**src/rtl/user_pkg.sv**
```systemverilog
// Shared types and constants for the user-domain IO bridge.
package user_pkg;

    localparam int unsigned AidWidth = 4;

    // OBI subordinate request, flattened A channel.
    typedef struct packed {
        logic                req;
        logic                we;
        logic [3:0]          be;
        logic [31:0]         addr;
        logic [31:0]         wdata;
        logic [AidWidth-1:0] aid;
    } sbr_obi_req_t;

    // OBI subordinate response, flattened R channel.
    typedef struct packed {
        logic                gnt;
        logic                rvalid;
        logic [31:0]         rdata;
        logic                err;
        logic [AidWidth-1:0] rid;
    } sbr_obi_rsp_t;

    // Register byte offsets; decode only looks at bits [5:2].
    localparam logic [7:0] UserIoCtrlOffset    = 8'h00;
    localparam logic [7:0] UserIoStatusOffset  = 8'h04;
    localparam logic [7:0] UserIoTimeoutOffset = 8'h08;
    localparam logic [7:0] UserIoInOffset      = 8'h10;
    localparam logic [7:0] UserIoOutOffset     = 8'h20;

    localparam int unsigned CtrlStartBit     = 0;
    localparam int unsigned CtrlIrqEnBit     = 1;
    localparam int unsigned StatusBusyBit    = 0;
    localparam int unsigned StatusDoneBit    = 1;
    localparam int unsigned StatusTimeoutBit = 2;
    localparam int unsigned StatusOverrunBit = 3;

    localparam logic [31:0] UserIoErrRdata = 32'hBADCAB1E;

    typedef enum logic [1:0] {IoIdle, IoStartP, IoWait} user_io_state_e;

endpackage

```
**src/rtl/user_io_seq.sv**
```systemverilog
// Operation sequencer: start pulse, wait for done or timeout, done wins ties.
module user_io_seq
    import user_pkg::*;
(
    input  logic        clk_i,
    input  logic        rst_ni,
    input  logic        start_i,
    input  logic        core_done_i,
    input  logic [31:0] timeout_i,
    output logic        core_start_o,
    output logic        busy_o,
    output logic        done_set_o,
    output logic        timeout_set_o
);

    user_io_state_e state_q, state_d;
    logic [31:0]    cnt_q, cnt_d;
    logic           expired;

    // A zero timeout disables expiry entirely.
    assign expired = (timeout_i != 32'd0) && (cnt_q == timeout_i - 32'd1);
    assign busy_o  = (state_q != IoIdle);

    // Next-state, counter and completion strobes.
    always_comb begin
        state_d       = state_q;
        cnt_d         = cnt_q;
        core_start_o  = 1'b0;
        done_set_o    = 1'b0;
        timeout_set_o = 1'b0;
        case (state_q)
            IoIdle: begin
                if (start_i) begin
                    state_d = IoStartP;
                end
            end
            IoStartP: begin
                core_start_o = 1'b1;
                cnt_d        = 32'd0;
                state_d      = IoWait;
            end
            IoWait: begin
                if (core_done_i) begin
                    done_set_o = 1'b1;
                    state_d    = IoIdle;
                end else if (expired) begin
                    timeout_set_o = 1'b1;
                    state_d       = IoIdle;
                end else if (cnt_q != 32'hFFFF_FFFF) begin
                    cnt_d = cnt_q + 32'd1;
                end
            end
            default: state_d = IoIdle;
        endcase
    end

    // State and cycle counter registers.
    always_ff @(posedge clk_i or negedge rst_ni) begin
        if (!rst_ni) begin
            state_q <= IoIdle;
            cnt_q   <= 32'd0;
        end else begin
            state_q <= state_d;
            cnt_q   <= cnt_d;
        end
    end

endmodule

```
**src/rtl/user_obi_io_bridge.sv**
```systemverilog
// OBI register file bridging software to a fixed-function user core.
module user_obi_io_bridge
    import user_pkg::*;
#(
    parameter int unsigned IN_BYTES   = 7,
    parameter int unsigned OUT_BYTES  = 6,
    parameter logic [31:0] TimeoutRst = 32'd1024
) (
    input  logic                   clk_i,
    input  logic                   rst_ni,
    input  logic                   testmode_i,
    input  sbr_obi_req_t           obi_req_i,
    output sbr_obi_rsp_t           obi_rsp_o,
    output logic [8*IN_BYTES-1:0]  core_data_o,
    output logic                   core_start_o,
    input  logic [8*OUT_BYTES-1:0] core_data_i,
    input  logic                   core_done_i,
    output logic                   irq_o
);

    if (IN_BYTES < 1 || IN_BYTES > 8) begin : gen_in_bytes_chk
        $error("IN_BYTES must be in 1..8");
    end
    if (OUT_BYTES < 1 || OUT_BYTES > 8) begin : gen_out_bytes_chk
        $error("OUT_BYTES must be in 1..8");
    end

    localparam logic [3:0] CtrlIdx   = UserIoCtrlOffset[5:2];
    localparam logic [3:0] StatusIdx = UserIoStatusOffset[5:2];
    localparam logic [3:0] TmoIdx    = UserIoTimeoutOffset[5:2];
    localparam logic [3:0] InIdx     = UserIoInOffset[5:2];
    localparam logic [3:0] OutIdx    = UserIoOutOffset[5:2];

    logic [63:0] in_q, in_d, out_q, out_d;
    logic [31:0] tmo_q, tmo_d;
    logic        irq_en_q, irq_en_d;
    logic        done_q, done_d, to_q, to_d, ovr_q, ovr_d;
    logic        irq_q;
    logic        rvalid_q, err_q;
    logic [31:0] rdata_q, rdata_d, rd_val;
    logic [AidWidth-1:0] rid_q;

    logic [3:0]  idx;
    logic        is_ctrl, is_status, is_tmo, is_in, is_out;
    logic        req_err, wr_en, start_wr, busy, done_set, to_set;
    logic [3:0]  w1c;
    logic        unused_sigs;

    assign idx         = obi_req_i.addr[5:2];
    assign unused_sigs = ^{testmode_i, obi_req_i.addr[31:6], obi_req_i.addr[1:0]};

    // Address decode; IN writes are refused while an operation is running.
    always_comb begin
        is_ctrl   = (idx == CtrlIdx);
        is_status = (idx == StatusIdx);
        is_tmo    = (idx == TmoIdx);
        is_in     = (idx == InIdx) || (idx == InIdx + 4'd1);
        is_out    = (idx == OutIdx) || (idx == OutIdx + 4'd1);
        req_err   = ~(is_ctrl | is_status | is_tmo | is_in | is_out)
                  | (obi_req_i.we & is_out)
                  | (obi_req_i.we & is_in & busy);
    end

    assign wr_en    = obi_req_i.req & obi_req_i.we & ~req_err;
    assign start_wr = wr_en & is_ctrl & obi_req_i.be[0] & obi_req_i.wdata[CtrlStartBit];

    user_io_seq u_seq (
        .clk_i         (clk_i),
        .rst_ni        (rst_ni),
        .start_i       (start_wr & ~busy),
        .core_done_i   (core_done_i),
        .timeout_i     (tmo_q),
        .core_start_o  (core_start_o),
        .busy_o        (busy),
        .done_set_o    (done_set),
        .timeout_set_o (to_set)
    );

    // Register next-state; hardware sets take priority over software clears.
    always_comb begin
        in_d     = in_q;
        out_d    = out_q;
        tmo_d    = tmo_q;
        irq_en_d = irq_en_q;
        w1c      = 4'b0;
        if (wr_en && is_status && obi_req_i.be[0]) begin
            w1c = obi_req_i.wdata[3:0];
        end
        done_d = done_set | (done_q & ~w1c[StatusDoneBit]);
        to_d   = to_set | (to_q & ~w1c[StatusTimeoutBit]);
        ovr_d  = (start_wr & busy) | (ovr_q & ~w1c[StatusOverrunBit]);
        if (wr_en && is_ctrl && obi_req_i.be[0]) begin
            irq_en_d = obi_req_i.wdata[CtrlIrqEnBit];
        end
        if (wr_en && is_tmo) begin
            for (int j = 0; j < 4; j++) begin
                if (obi_req_i.be[j]) tmo_d[8*j +: 8] = obi_req_i.wdata[8*j +: 8];
            end
        end
        if (wr_en && is_in) begin
            for (int w = 0; w < 2; w++) begin
                for (int j = 0; j < 4; j++) begin
                    if (idx[0] == w[0] && obi_req_i.be[j] && (4*w + j) < IN_BYTES) begin
                        in_d[8*(4*w + j) +: 8] = obi_req_i.wdata[8*j +: 8];
                    end
                end
            end
        end
        if (done_set) begin
            out_d = 64'(core_data_i);
        end
    end

    // Read data mux for the current request.
    always_comb begin
        rd_val = 32'd0;
        if (is_ctrl) begin
            rd_val[CtrlIrqEnBit] = irq_en_q;
        end else if (is_status) begin
            rd_val[StatusBusyBit]    = busy;
            rd_val[StatusDoneBit]    = done_q;
            rd_val[StatusTimeoutBit] = to_q;
            rd_val[StatusOverrunBit] = ovr_q;
        end else if (is_tmo) begin
            rd_val = tmo_q;
        end else if (is_in) begin
            rd_val = idx[0] ? in_q[63:32] : in_q[31:0];
        end else if (is_out) begin
            rd_val = idx[0] ? out_q[63:32] : out_q[31:0];
        end
        rdata_d = req_err ? UserIoErrRdata : (obi_req_i.we ? 32'd0 : rd_val);
    end

    // Register file, interrupt and response pipeline state.
    always_ff @(posedge clk_i or negedge rst_ni) begin
        if (!rst_ni) begin
            in_q     <= 64'd0;
            out_q    <= 64'd0;
            tmo_q    <= TimeoutRst;
            irq_en_q <= 1'b0;
            done_q   <= 1'b0;
            to_q     <= 1'b0;
            ovr_q    <= 1'b0;
            irq_q    <= 1'b0;
            rvalid_q <= 1'b0;
            err_q    <= 1'b0;
            rdata_q  <= 32'd0;
            rid_q    <= '0;
        end else begin
            in_q     <= in_d;
            out_q    <= out_d;
            tmo_q    <= tmo_d;
            irq_en_q <= irq_en_d;
            done_q   <= done_d;
            to_q     <= to_d;
            ovr_q    <= ovr_d;
            irq_q    <= irq_en_q & (done_q | to_q);
            rvalid_q <= obi_req_i.req;
            if (obi_req_i.req) begin
                err_q   <= req_err;
                rdata_q <= rdata_d;
                rid_q   <= obi_req_i.aid;
            end
        end
    end

    // Response drive; grant is immediate since there is no back-pressure.
    always_comb begin
        obi_rsp_o        = '0;
        obi_rsp_o.gnt    = obi_req_i.req;
        obi_rsp_o.rvalid = rvalid_q;
        obi_rsp_o.rdata  = rdata_q;
        obi_rsp_o.err    = err_q;
        obi_rsp_o.rid    = rid_q;
    end

    assign core_data_o = in_q[8*IN_BYTES-1:0];
    assign irq_o       = irq_q;

endmodule

```
**config.mk**
```make
export PLATFORM = ihp-sg13g2
export DESIGN_NAME = user_obi_io_bridge
export DESIGN_NICKNAME = d
export VERILOG_FILES = /design/src/rtl/user_pkg.sv /design/src/rtl/user_io_seq.sv /design/src/rtl/user_obi_io_bridge.sv
export SDC_FILE = /design/constraint.sdc
export NUM_CORES = 1
export LEC_CHECK = 0
export ABC_CLOCK_PERIOD_IN_PS = 2200
export BUFFER_PORTS_ARGS = -buffer_cell sg13g2_buf_4
export CELL_PAD_IN_SITES_DETAIL_PLACEMENT = 1
export CELL_PAD_IN_SITES_GLOBAL_PLACEMENT = 2
export CORE_MARGIN = 20
export CORE_UTILIZATION = 35
export CTS_BUF_LIST = sg13g2_buf_2 sg13g2_buf_4 sg13g2_buf_8
export DETAILED_ROUTE_END_ITERATION = 8
export GPL_TIMING_DRIVEN = 0
export HOLD_SLACK_MARGIN = 0.12
export PLACE_DENSITY_LB_ADDON = 0.1
export SETUP_SLACK_MARGIN = 0.02
export SLEW_MARGIN = 20
export SYNTH_ARGS = -nofsm -noshare
export SYNTH_HDL_FRONTEND = slang
export SYNTH_SLANG_ARGS = --single-unit
```
**constraint.sdc**
```tcl
create_clock -name clk_i -period 2.2 [get_ports clk_i]
set_clock_uncertainty 0.1 [all_clocks]
set_input_delay 0.33 -clock clk_i [delete_from_list [all_inputs] [get_ports clk_i]]
set_output_delay 0.33 -clock clk_i [all_outputs]
set_load 0.1 [all_outputs]
```
; ---- After elaboration in Yosys (flattened, before gate mapping)
; Cells that the tools add are included.
[classes]
mux = 27
n_bitwise = 31
shift = 0
reduce_logical = 34
div = 0
n_mul = 0
add_sub_neg = 2
n_lt_le_gt_ge = 0
n_eq_ne = 15
[op_table]
columns = cell, n
row1 = 32-bit 2-to-1 mux, 10
row2 = 32-bit one-hot mux with 2 select lines, 1
row3 = "32-bit by 1-bit adder with 32-bit output, second input constant", 1
row4 = 32-bit equality test, 1
row5 = "32-bit != test, second input constant", 1
row6 = 32-bit nonzero test, 1
row7 = "32-bit by 1-bit subtractor with 32-bit output, second input constant", 1
row8 = 30-bit 2-to-1 mux, 1
row9 = 28-bit 2-to-1 mux, 1
row10 = 2-bit AND reduction, 12
row11 = 1-bit bitwise AND, 14
row12 = 1-bit logical AND, 14
row13 = 1-bit bitwise OR, 10
row14 = "4-bit by 3-bit equality test with 1-bit output, second input constant", 2
row15 = "4-bit equality test, second input constant", 2
row16 = 1-bit 2-to-1 mux, 8
row17 = 4-bit 2-to-1 mux, 2
row18 = 1-bit NOT, 7
row19 = 2-bit 2-to-1 mux, 3
row20 = 2-bit one-hot mux with 3 select lines, 1
row21 = "4-bit by 1-bit equality test with 1-bit output, second input constant", 1
row22 = "4-bit by 2-bit equality test with 1-bit output, second input constant", 1
row23 = 4-bit zero test, 1
row24 = "2-bit by 1-bit != test with 1-bit output, second input constant", 2
row25 = other kinds (8), 11
[totals]
n_memories = 0
word_cells = 132
output_inout_bits = 97
romBits = 0
regBits = 213
mem_bits_rw = 0
input_bits = 126
latch_bits = 0

; ---- Longest topological paths before layout
; Gate-level depths: netlist (run 1).
[logic_depth]
depth_word = 16
ltp_mapped = 15
ltp_nobuf = 10

; ---- By module
; Synthesis (run 1) repeated with hierarchy kept, for this count alone.
[hier_totals]
cells_unflattened = 1153
hier_area_um2 = 21078.3
[modules_own_cells]
columns = mod, cells_per_inst, seq_area_each_um2, area_per_inst_um2, instances
row1 = user_obi_io_bridge, 647, 8769.0, 14604.7, 1
row2 = user_io_seq, 506, 1665.6, 6473.6, 1

; ---- Least setup slack after synthesis (run 1)
; No wires, ideal clock.
[synth_timing]
kind = reg-to-reg
startpoint = register tmo_q[2]
endpoint = register u_seq.cnt_q[16]
required_ns = 1.981
path_stages_with_launch = 16
setup_time_ns = 0.119
setup_slack_ns = 0.013
arrival_time_ns = 1.968
synth_period_minus_slack_ns = 2.187
path_buffers = 5
path_cell_list = dfrbpq_1 -> buf_8 -> nor4_2 -> and4_1 -> buf_8 -> buf_16 -> nand4_1 -> xnor2_1 -> a221oi_1 -> nor4_2 -> a21oi_2 -> and2_1 -> buf_8 -> buf_16 -> nand4_1 -> mux2_1
[synth_via]
elab_chain_cells = 5
word_cells_on_any_way = 6
classes_between = add/sub: 1 / eq/ne: 2 / reduce/logical: 3
[synth_rtl]
columns = item, line_no
row1 = from (decl), user_obi_io_bridge.sv:35  ; logic [31:0] tmo_q, tmo_d;
row2 = from (signal assigned), user_obi_io_bridge.sv:139  ; tmo_q <= TimeoutRst;
row3 = from (signal assigned), user_obi_io_bridge.sv:152  ; tmo_q <= tmo_d;
row4 = 32-bit by 1-bit subtractor with 32-bit output, user_io_seq.sv:21  ; assign expired = (timeout_i != 32'd0) && (cnt_q == timeout_i - 32'd1);
row5 = 32-bit equality test, user_io_seq.sv:21
row6 = 1-bit logical AND *, user_io_seq.sv:21
row7 = 2-bit != test (no line) *, n/a
row8 = 4-bit AND reduction (no line) *, n/a
row9 = to (signal assigned), user_io_seq.sv:64  ; cnt_q <= cnt_d;
row10 = to (decl), user_io_seq.sv:17  ; logic [31:0] cnt_q, cnt_d;
; Mark *: on every way between the ends. The rest lies on a longest branch, timed or not.
; A chain may end at the register's enable or synchronous reset.

; ---- Final worst setup path (run 1)
[layout_timing]
startpoint = register tmo_q[4]
endpoint = register u_seq.cnt_q[6]
; Same word-level chain as after synthesis.

==> results by group, run 1 <==
Routing
  • Drt total wl: 60,480 µm
  • 1st-iter DRT viols: ~340
  • # DRC: 0
  • Via Count: roughly 9,300
  • Routed WL per cell: 41.23 µm
  • Post-DR vias/cell: 6.363
  • DRT Pass-1 Iters: 4
  • Final ANT Viol Nets: 0

Timing
  • Final worst slack: -355.5 ps
  • RSZ-0062 raised after global routing: true
  • Post-route minimum period: 2555 ps
  • Worst slew pin tran: 450.2 ps
  • Max-fanout violation count: 0
  • Final setup fails: 31
  • Fin crit share: 116.2%
  • Setup TNS: -9094 ps
  • Final hold viol count: 0
  • Slew HR: 82.04%
  • Fmax: 0.3913 GHz
  • Hold WS: between 100 and 150 ps
  • Slew Viols, Final: 0

Worst hold path
  • Worst hold path cell count: 2
  • Min-Delay Path Class: primary input to flip-flop
  • Hold Startpoint: obi_req_i[29]
  • Worst Hold End: tmo_q[25]

Clock tree
  • CTS tree: built
  • Clk root buf: buf_8
  • Max clock buf depth: 3
  • Reg clk slew, reported paths: approximately 40 ps
  • Htree depth: 2
  • CTS Buf Count: 32
  • Clock Sinks: 213
  • Skew-Pair Late Insertion Delay: around 290 ps

Floorplanning
  • Starting Density: approximately 36%
  • Die height: 279.3 µm
  • Row cnt: 62
  • Tap cells: 0
  • Die width: 279.3 µm
  • Core region area: 56,020 µm²
  • Area of the die: just under 80,000 µm²
  • # IOs: between 200 and 250

Worst setup path
  • R2r startpoint: tmo_q[4]
  • Max stage delay on crit path: 310 ps
  • Crit Path Class: flip-flop to flip-flop
  • Start point of the critical path: tmo_q[4]
  • CP cell instances: buf_1, inv_2, and4_1, buf_8, buf_16, buf_16, nand4_1, xnor2_1, a221oi_1, nor4_2, a21oi_2, buf_8, and2_1, buf_8, buf_2, nand4_1, mux2_1
  • Worst r2r dst: u_seq.cnt_q[6]
  • Worst r2r path cells: 17
  • Crit. End Element: flip-flop
  • Reg2Reg Setup Slack: -360 ps
  • Crit path max-delay family: buffers and inverters
  • Worst Path Buf+Inv: 8
  • Required @ worst endpoint: 2260 ps
  • CP dominant cell by count: buf_8
  • Worst-path fanout max: 7
  • Type of origin of the critical path: flip-flop
  • Worst Path Arrival: 2620 ps
  • Slowest CP cell: a221oi_1

Power
  • Leak pwr: 1.961 µW
  • Pwr Density: 370.1 nW/µm²
  • Max IR drop VDD: 7843 µV

Layout
  • Share of cells above drive strength 1: 20.79%
  • Final #Nets: ~1,600
  • Antenna Cells: 0
  • Area Overhead vs Synth: 29.58%

Global routing
  • Initial antenna violation count: 0
  • Largest net degree at the start of global routing: 9
  • First-pass GRT wire length: about 85,000 µm
  • Total track usage: 9.916%
  • Grt total ovfl: 0
  • Vias in the first global route: 10,250

Synth
  • Syn_nets: about 1,200
  • Count of cell types in the netlist: 35
  • Synthesized area per cell: 18.87 µm²
  • Post-Syn Area: 20,040 µm²
  • Mapped Cells: 1,062
  • Syn. warnings: 1
  • Seq/Total Area, Yosys: 52.06%
  • Synthesis-stage register bit count: ~210

Job
  • Maxcap violations: 0

Run status
  • Failing checks: setup timing
  • Status: finished with violations

Placement
  • Count of input and output buffers: 192
  • DP Wirelength: ~48,000 µm
  • GP Congestion: 0.5353
==> metrics by stage <==
step / util [%] / total power, µW / worst slack, ps / cells / area, µm²
global placement: 40.75 / 7289 / -455.8 / 1254 / 22830
finish: 46.36 / 9614 / -355.5 / 1467 / 25970
floorplan: - / 6716 / 18.14 / 1062 / 20040
detailed placement: 41.87 / 7333 / -1094 / 1340 / 23450
global route: 46.36 / 9893 / -468.2 / 1467 / 25970
CTS: 44.68 / 9561 / -371.9 / 1414 / 25030
==> metal layers <==
metal	up-vias	routed length, µm	share of wire, %	track usage [%]
Metal2	4491	30720	51	22.61
Metal3	88	28890	48	17.31
Metal5	-	0	0	0
Metal4	0	867	1.4	0.2431
Metal1	4756	-	-	-
==> flip-flops by register name (all words and copies together) (netlist names) <==
signal	cells
done_q	1
err_q	1
in_q	56
irq_en_q	1
irq_o	1
out_q	48
ovr_q	1
rdata_q	32
rid_q	4
rvalid_q	1
tmo_q	32
to_q	1
u_seq.cnt_q	32
u_seq.state_q	2
==> timing repair <==
| item | CTS | global route |
|---|---|---|
| hold buffers | 19 | 47 |
| hold endpoints to repair | 19 | 61 |
| setup buffers | 25 | 9 |
| gates resized for setup | 47 | 35 |
| pin swaps | 28 | 21 |
| endpoints found under the setup margin | 93 | 111 |
==> layout by cell type, fill, tap and decap left out, drive strengths merged <==
| master | n |
|---|---|
| nand3b | 5 |
| or4 | 4 |
| nand4 | 36 |
| nor2 | 54 |
| and3 | 9 |
| nand2b | 23 |
| and4 | 8 |
| a21o | 10 |
| or2 | 6 |
| buf | 434 |
| nor4 | 8 |
| nand2 | 44 |
| nor3 | 22 |
| inv | 53 |
| nand3 | 36 |
| nor2b | 16 |
| or3 | 5 |
| dfrbpq | 213 |
| dlygate4sd3 | 66 |
| xnor2 | 19 |
| a221oi | 17 |
| mux2 | 184 |
| a21oi | 50 |
| a22oi | 38 |
| xor2 | 6 |
| o21ai | 74 |
| and2 | 27 |
==> logic make-up (layout without fill, tap and decap cells) <==
family	Yosys count	in the layout	share of synthesized area [%]
buf+inv	148	553	5.721
compound gates	189	189	9.562
xor+xnor	25	25	1.811
simple gates	303	303	14.19
mux	184	184	16.66
flops	213	213	52.06
==> cell type report <==
cell class                 count  area [µm²]
timing repair buffer         377        5073
multi-input combinational    701        8533
clock buffer                  34       802.0
inverter                      53       290.3
buffer                        89       827.4
fill                        3608       30050
sequential                   213       10450
==> cells in the mapped netlist <==
cell | instances | share of area, %
a21o_1 | 10 | 0.63
a21oi_1 | 49 | 2.2
a21oi_2 | 1 | 0.072
a221oi_1 | 17 | 1.2
a22oi_1 | 38 | 2.1
and2_1 | 27 | 1.2
and3_1 | 9 | 0.57
and4_1 | 8 | 0.58
buf_1 | 80 | 2.9
buf_16 | 2 | 0.45
buf_2 | 7 | 0.32
buf_4 | 2 | 0.14
buf_8 | 4 | 0.47
dfrbpq_1 | 213 | 52
inv_1 | 53 | 1.4
mux2_1 | 184 | 17
nand2_1 | 43 | 1.6
nand2_2 | 1 | 0.054
nand2b_1 | 23 | 1.0
nand3_1 | 36 | 1.6
nand3b_1 | 5 | 0.32
nand4_1 | 36 | 2.0
nor2_1 | 53 | 1.9
nor2_2 | 1 | 0.054
nor2b_1 | 16 | 0.72
nor3_1 | 21 | 0.95
nor3_2 | 1 | 0.081
nor4_1 | 4 | 0.22
nor4_2 | 4 | 0.43
o21ai_1 | 74 | 3.3
or2_1 | 6 | 0.27
or3_1 | 5 | 0.32
or4_1 | 4 | 0.29
xnor2_1 | 19 | 1.4
xor2_1 | 6 | 0.43
==> how the worst max path moves through the flow <==
stage | cells after the start | end
2_1_floorplan | 15 | u_seq.cnt_q[16]
3_3_place_gp | 14 | u_seq.cnt_q[12]
3_5_place_dp | 19 | u_seq.cnt_q[5]
4_1_cts | 18 | u_seq.cnt_q[5]
5_1_grt | 18 | u_seq.cnt_q[5]
6_report | 17 | u_seq.cnt_q[6]
==> power by group <==
part / internal (µW) / switching [µW]
logic: 701 / 1020
registers: 5560 / 150
clock network: 1140 / 1040
total: 7400 / 2220
==> worst register-to-register path, stage by stage, from the launching register on <==
cell	delay [ps]
dfrbpq_1	170
buf_1	150
inv_2	80
and4_1	180
buf_8	90
buf_16	70
buf_16	60
nand4_1	160
xnor2_1	130
a221oi_1	310
nor4_2	130
a21oi_2	120
buf_8	100
and2_1	100
buf_8	90
buf_2	100
nand4_1	150
mux2_1	170
(Power assumes the default switching activity.)
==> inputs of run 2 (changes only) <==
ABC_AREA = 1   (was unset)
CORE_UTILIZATION = 33   (was 35)
==> run 2 against run 1 <==
  * The run still ends with setup timing unresolved
  * Setup slack got worse by 430 ps
  * Critical endpoint is now u_seq.cnt_q[30]
  * Power decreased by 3.7%
  * Sequential cell count unchanged
  * Clock power about the same
==> results by group, run 2 <==
Run status
  • Status: finished with violations
  • Failing checks: setup timing

Synth
  • Count of cell types in the netlist: 26 (-26%)
  • Syn_nets: 1,380 (+16%)
  • Synth Flop Type: dfrbpq_1
  • Commonest cells post-synth: nand2_1 (298), dfrbpq_1 (213), inv_1 (131), o21ai_1 (109), nor2_1 (103)
  • Syn. warnings: 1 (unchanged)
  • Synthesized area per cell: 15.47 µm² (-18%)
  • Synthesis-stage register bit count: 213 (unchanged)
  • Dominant cells by area after synthesis: dfrbpq_1 (54%), nand2_1 (11%), o21ai_1 (5.1%)
  • Post-synth top area share: 53.79% (+1.7 points)
  • Cell taking the most area after synthesis: dfrbpq_1
  • Mapped Cells: 1,254 (+18%)
  • Most common cell in the netlist: nand2_1
  • Post-Syn Area: 19,400 µm² (-3.2%)
  • Seq/Total Area, Yosys: 53.79% (+1.7 points)

Worst setup path
  • Worst-path fanout max: 8 (+1)
  • Worst Path Arrival: 3060 ps (+440 ps)
  • Reg2Reg Setup Slack: -790 ps (-430 ps)
  • Crit. End Element: flip-flop
  • Type of origin of the critical path: flip-flop
  • Required @ worst endpoint: 2270 ps (about the same)
  • Max stage delay on crit path: 200 ps (-110 ps)
  • Crit path max-delay family: simple AND/OR/NAND/NOR gates
  • CP dominant cell by count: nor2_2
  • Worst Path Buf+Inv: 3 (-5)
  • Crit Path Class: flip-flop to flip-flop
  • Slowest CP cell: dfrbpq_2

Global routing
  • Vias in the first global route: 11,130 (+8.6%)
  • First-pass GRT wire length: 88,380 µm (+4.0%)
  • Total track usage: 9.748% (-0.17 points)
  • Initial antenna violation count: 0 (unchanged)
  • Grt total ovfl: 0 (unchanged)
  • Largest net degree at the start of global routing: 9 (unchanged)

Routing
  • DRT Metal2 WL: 32,230 µm (+4.9%)
  • Post-DR vias/cell: 5.793 (-9.0%)
  • DRT Pass-1 Iters: 5 (+1)
  • Drt total wl: 60,480 µm (about the same)
  • Max layer used: Metal4
  • WL Metal3: 27,440 µm (-5.0%)
  • Via Count: 10,250 (+9.8%)
  • # DRC: 0 (unchanged)
  • Final ANT Viol Nets: 0 (unchanged)
  • Wire length on Metal4: 817 µm (-5.8%)
  • 1st-iter DRT viols: 340 (+1.2%)
  • Routed WL per cell: 34.17 µm (-17%)

Layout
  • Filler cells: 3,989 (+11%)
  • Commonest non-fill, non-tap cell in the layout: buf_1
  • Cell Count, Final, Fillers Out: 1,770 (+21%)
  • Area Overhead vs Synth: 35.48%
  • Final #Nets: 1,895 (+19%)
  • Antenna Cells: 0 (unchanged)
  • Top Registers: in_q: 56 flops, out_q: 48 flops
  • Biggest register: in_q
  • Most frequent cells in the layout: buf_1 (256), nand2_1 (242), dfrbpq_1 (206), buf_4 (192), inv_1 (126)
  • Share of cells above drive strength 1: 20.56% (-0.23 points)
  • Max FFs per register: 56 (unchanged)

Worst hold path
  • Min-Delay Path Class: primary input to flip-flop

Placement
  • Count of input and output buffers: 192 (unchanged)
  • Cell count after placement: 1,536 (+15%)
  • GP Congestion: 0.5338 (-0.28%)
  • DP Wirelength: 46,300 µm (-2.6%)

Timing
  • Slew Viols, Final: 0 (unchanged)
  • RSZ-0062 raised after global routing: true
  • Fmax: 0.3348 GHz (-14%)
  • Post-route minimum period: 2987 ps (+431.7 ps)
  • Final worst slack: -787.2 ps (-431.7 ps)
  • Hold WS: 142.4 ps (+3.837 ps)
  • Max-fanout violation count: 0 (unchanged)
  • Fin crit share: 135.8% (+20 points)
  • Final setup fails: 34 (+9.7%)
  • Worst slew pin tran: 360.3 ps (-89.92 ps)
  • Setup TNS: -25,640 ps (-16,540 ps)
  • Slew HR: 85.63% (+3.6 points)
  • Final hold viol count: 0 (unchanged)

Floorplanning
  • Tap cells: 0 (unchanged)
  • Die width: 282.5 µm (+1.1%)
  • Area of the die: 79,780 µm² (+2.3%)
  • # IOs: 223 (unchanged)
  • Die height: 282.5 µm (+1.1%)
  • Starting Density: 33.67% (-2.1 points)
  • Row cnt: 63 (+1.6%)
  • Core region area: 57,610 µm² (+2.8%)

Clock tree
  • Reg clk slew, reported paths: 40 ps (about the same)
  • Skew-Pair Late Insertion Delay: 280 ps (about the same)
  • Clock Sinks: 213 (unchanged)
  • CTS tree: built
  • Htree depth: 2 (unchanged)
  • CTS Buf Count: 32 (unchanged)
  • Clk root buf: buf_8
  • Max clock buf depth: 3 (unchanged)

Power
  • Pwr Density: 352.1 nW/µm² (-4.9%)
  • Max IR drop VDD: 6913 µV (-12%)
  • Leak pwr: 1.975 µW (+0.70%)

Job
  • Maxcap violations: 0 (unchanged)
## run 2: changes by cell type after synthesis, sizes merged, moves of 10 or more
cell,before,now
and2,27,4
nor3,22,39
mux2,184,40
buf,95,60
o21ai,74,109
nand4,36,18
nand3,36,75
a221oi,17,1
nand2,44,301
xnor2,19,45
nor2,54,106
inv,53,131
a21o,10,0
nand2b,23,9
## run 2: final timing paths
path                          startpoint               to  cells after the start
setup reg to reg                tmo_q[1]  u_seq.cnt_q[30]                     28
setup / recovery                tmo_q[1]  u_seq.cnt_q[30]                     28
hold / removal             obi_req_i[17]        tmo_q[13]                      3
hold reg to reg               rdata_q[6]       rdata_q[6]                      2
max in group asynchronous         rst_ni         in_q[20]                      6
min in group asynchronous         rst_ni         rvalid_q                      3
## run 2: cell type report
cell class | instances | area, µm² | share of cell area [%]
sequential | 213 | 10450 | 39.75
multi-input combinational | 850 | 8114 | 30.87
timing repair buffer | 482 | 5710 | 21.72
clock buffer | 33 | 778.4 | 2.961
inverter | 131 | 723.9 | 2.754
buffer | 59 | 497.1 | 1.891
clock inverter | 2 | 12.70 | 0.04832
## run 2: logic make-up (layout without fill, tap and decap cells)
group | Yosys count | after routing | synth area share [%]
AND/OR/NAND/NOR | 570 | 570 | 23.51
flip-flops | 213 | 213 | 53.79
buffers and inverters | 191 | 707 | 5.977
AO/OA/AOI/OAI | 189 | 189 | 9.160
XOR/XNOR | 51 | 51 | 3.816
multiplexers | 40 | 40 | 3.741
## run 2: worst min-delay path, stage by stage
cell     delay (ps)
buf_4            70
nand2_1          40
o21ai_1          40
## run 2: what timing repair did
item                       CTS  global route
hold buffers                28            30
setup buffers              141            35
resized for setup           77            46
setup endpoints to repair  138           103
hold endpoints to repair    29            31
pin swaps                   28            24
## run 2: layer usage
layer	GRT usage, %	vias to the layer above
Metal1	-	5301
Metal2	23.53	4836
Metal3	16.08	116
Metal4	0.1450	0
Metal5	0	-
## run 2: report_power, final
part           internal [µW]  switching [µW]  total, µW
Combinational            494             881       1380
Clock                   1110            1030       2150
Sequential              5570             166       5730
## run 2: stage by stage
stage	worst slack [ps]	power (µW)	cell area [µm²]	util, %
CTS	-836.2	9240	25510	44.27
finish	-787.2	9255	26280	45.62
global placement	-1302	7047	22270	38.66
floorplan	-561.9	6518	19490	-
detailed placement	-1536	7074	22930	39.80
global route	-1038	9529	26280	45.62
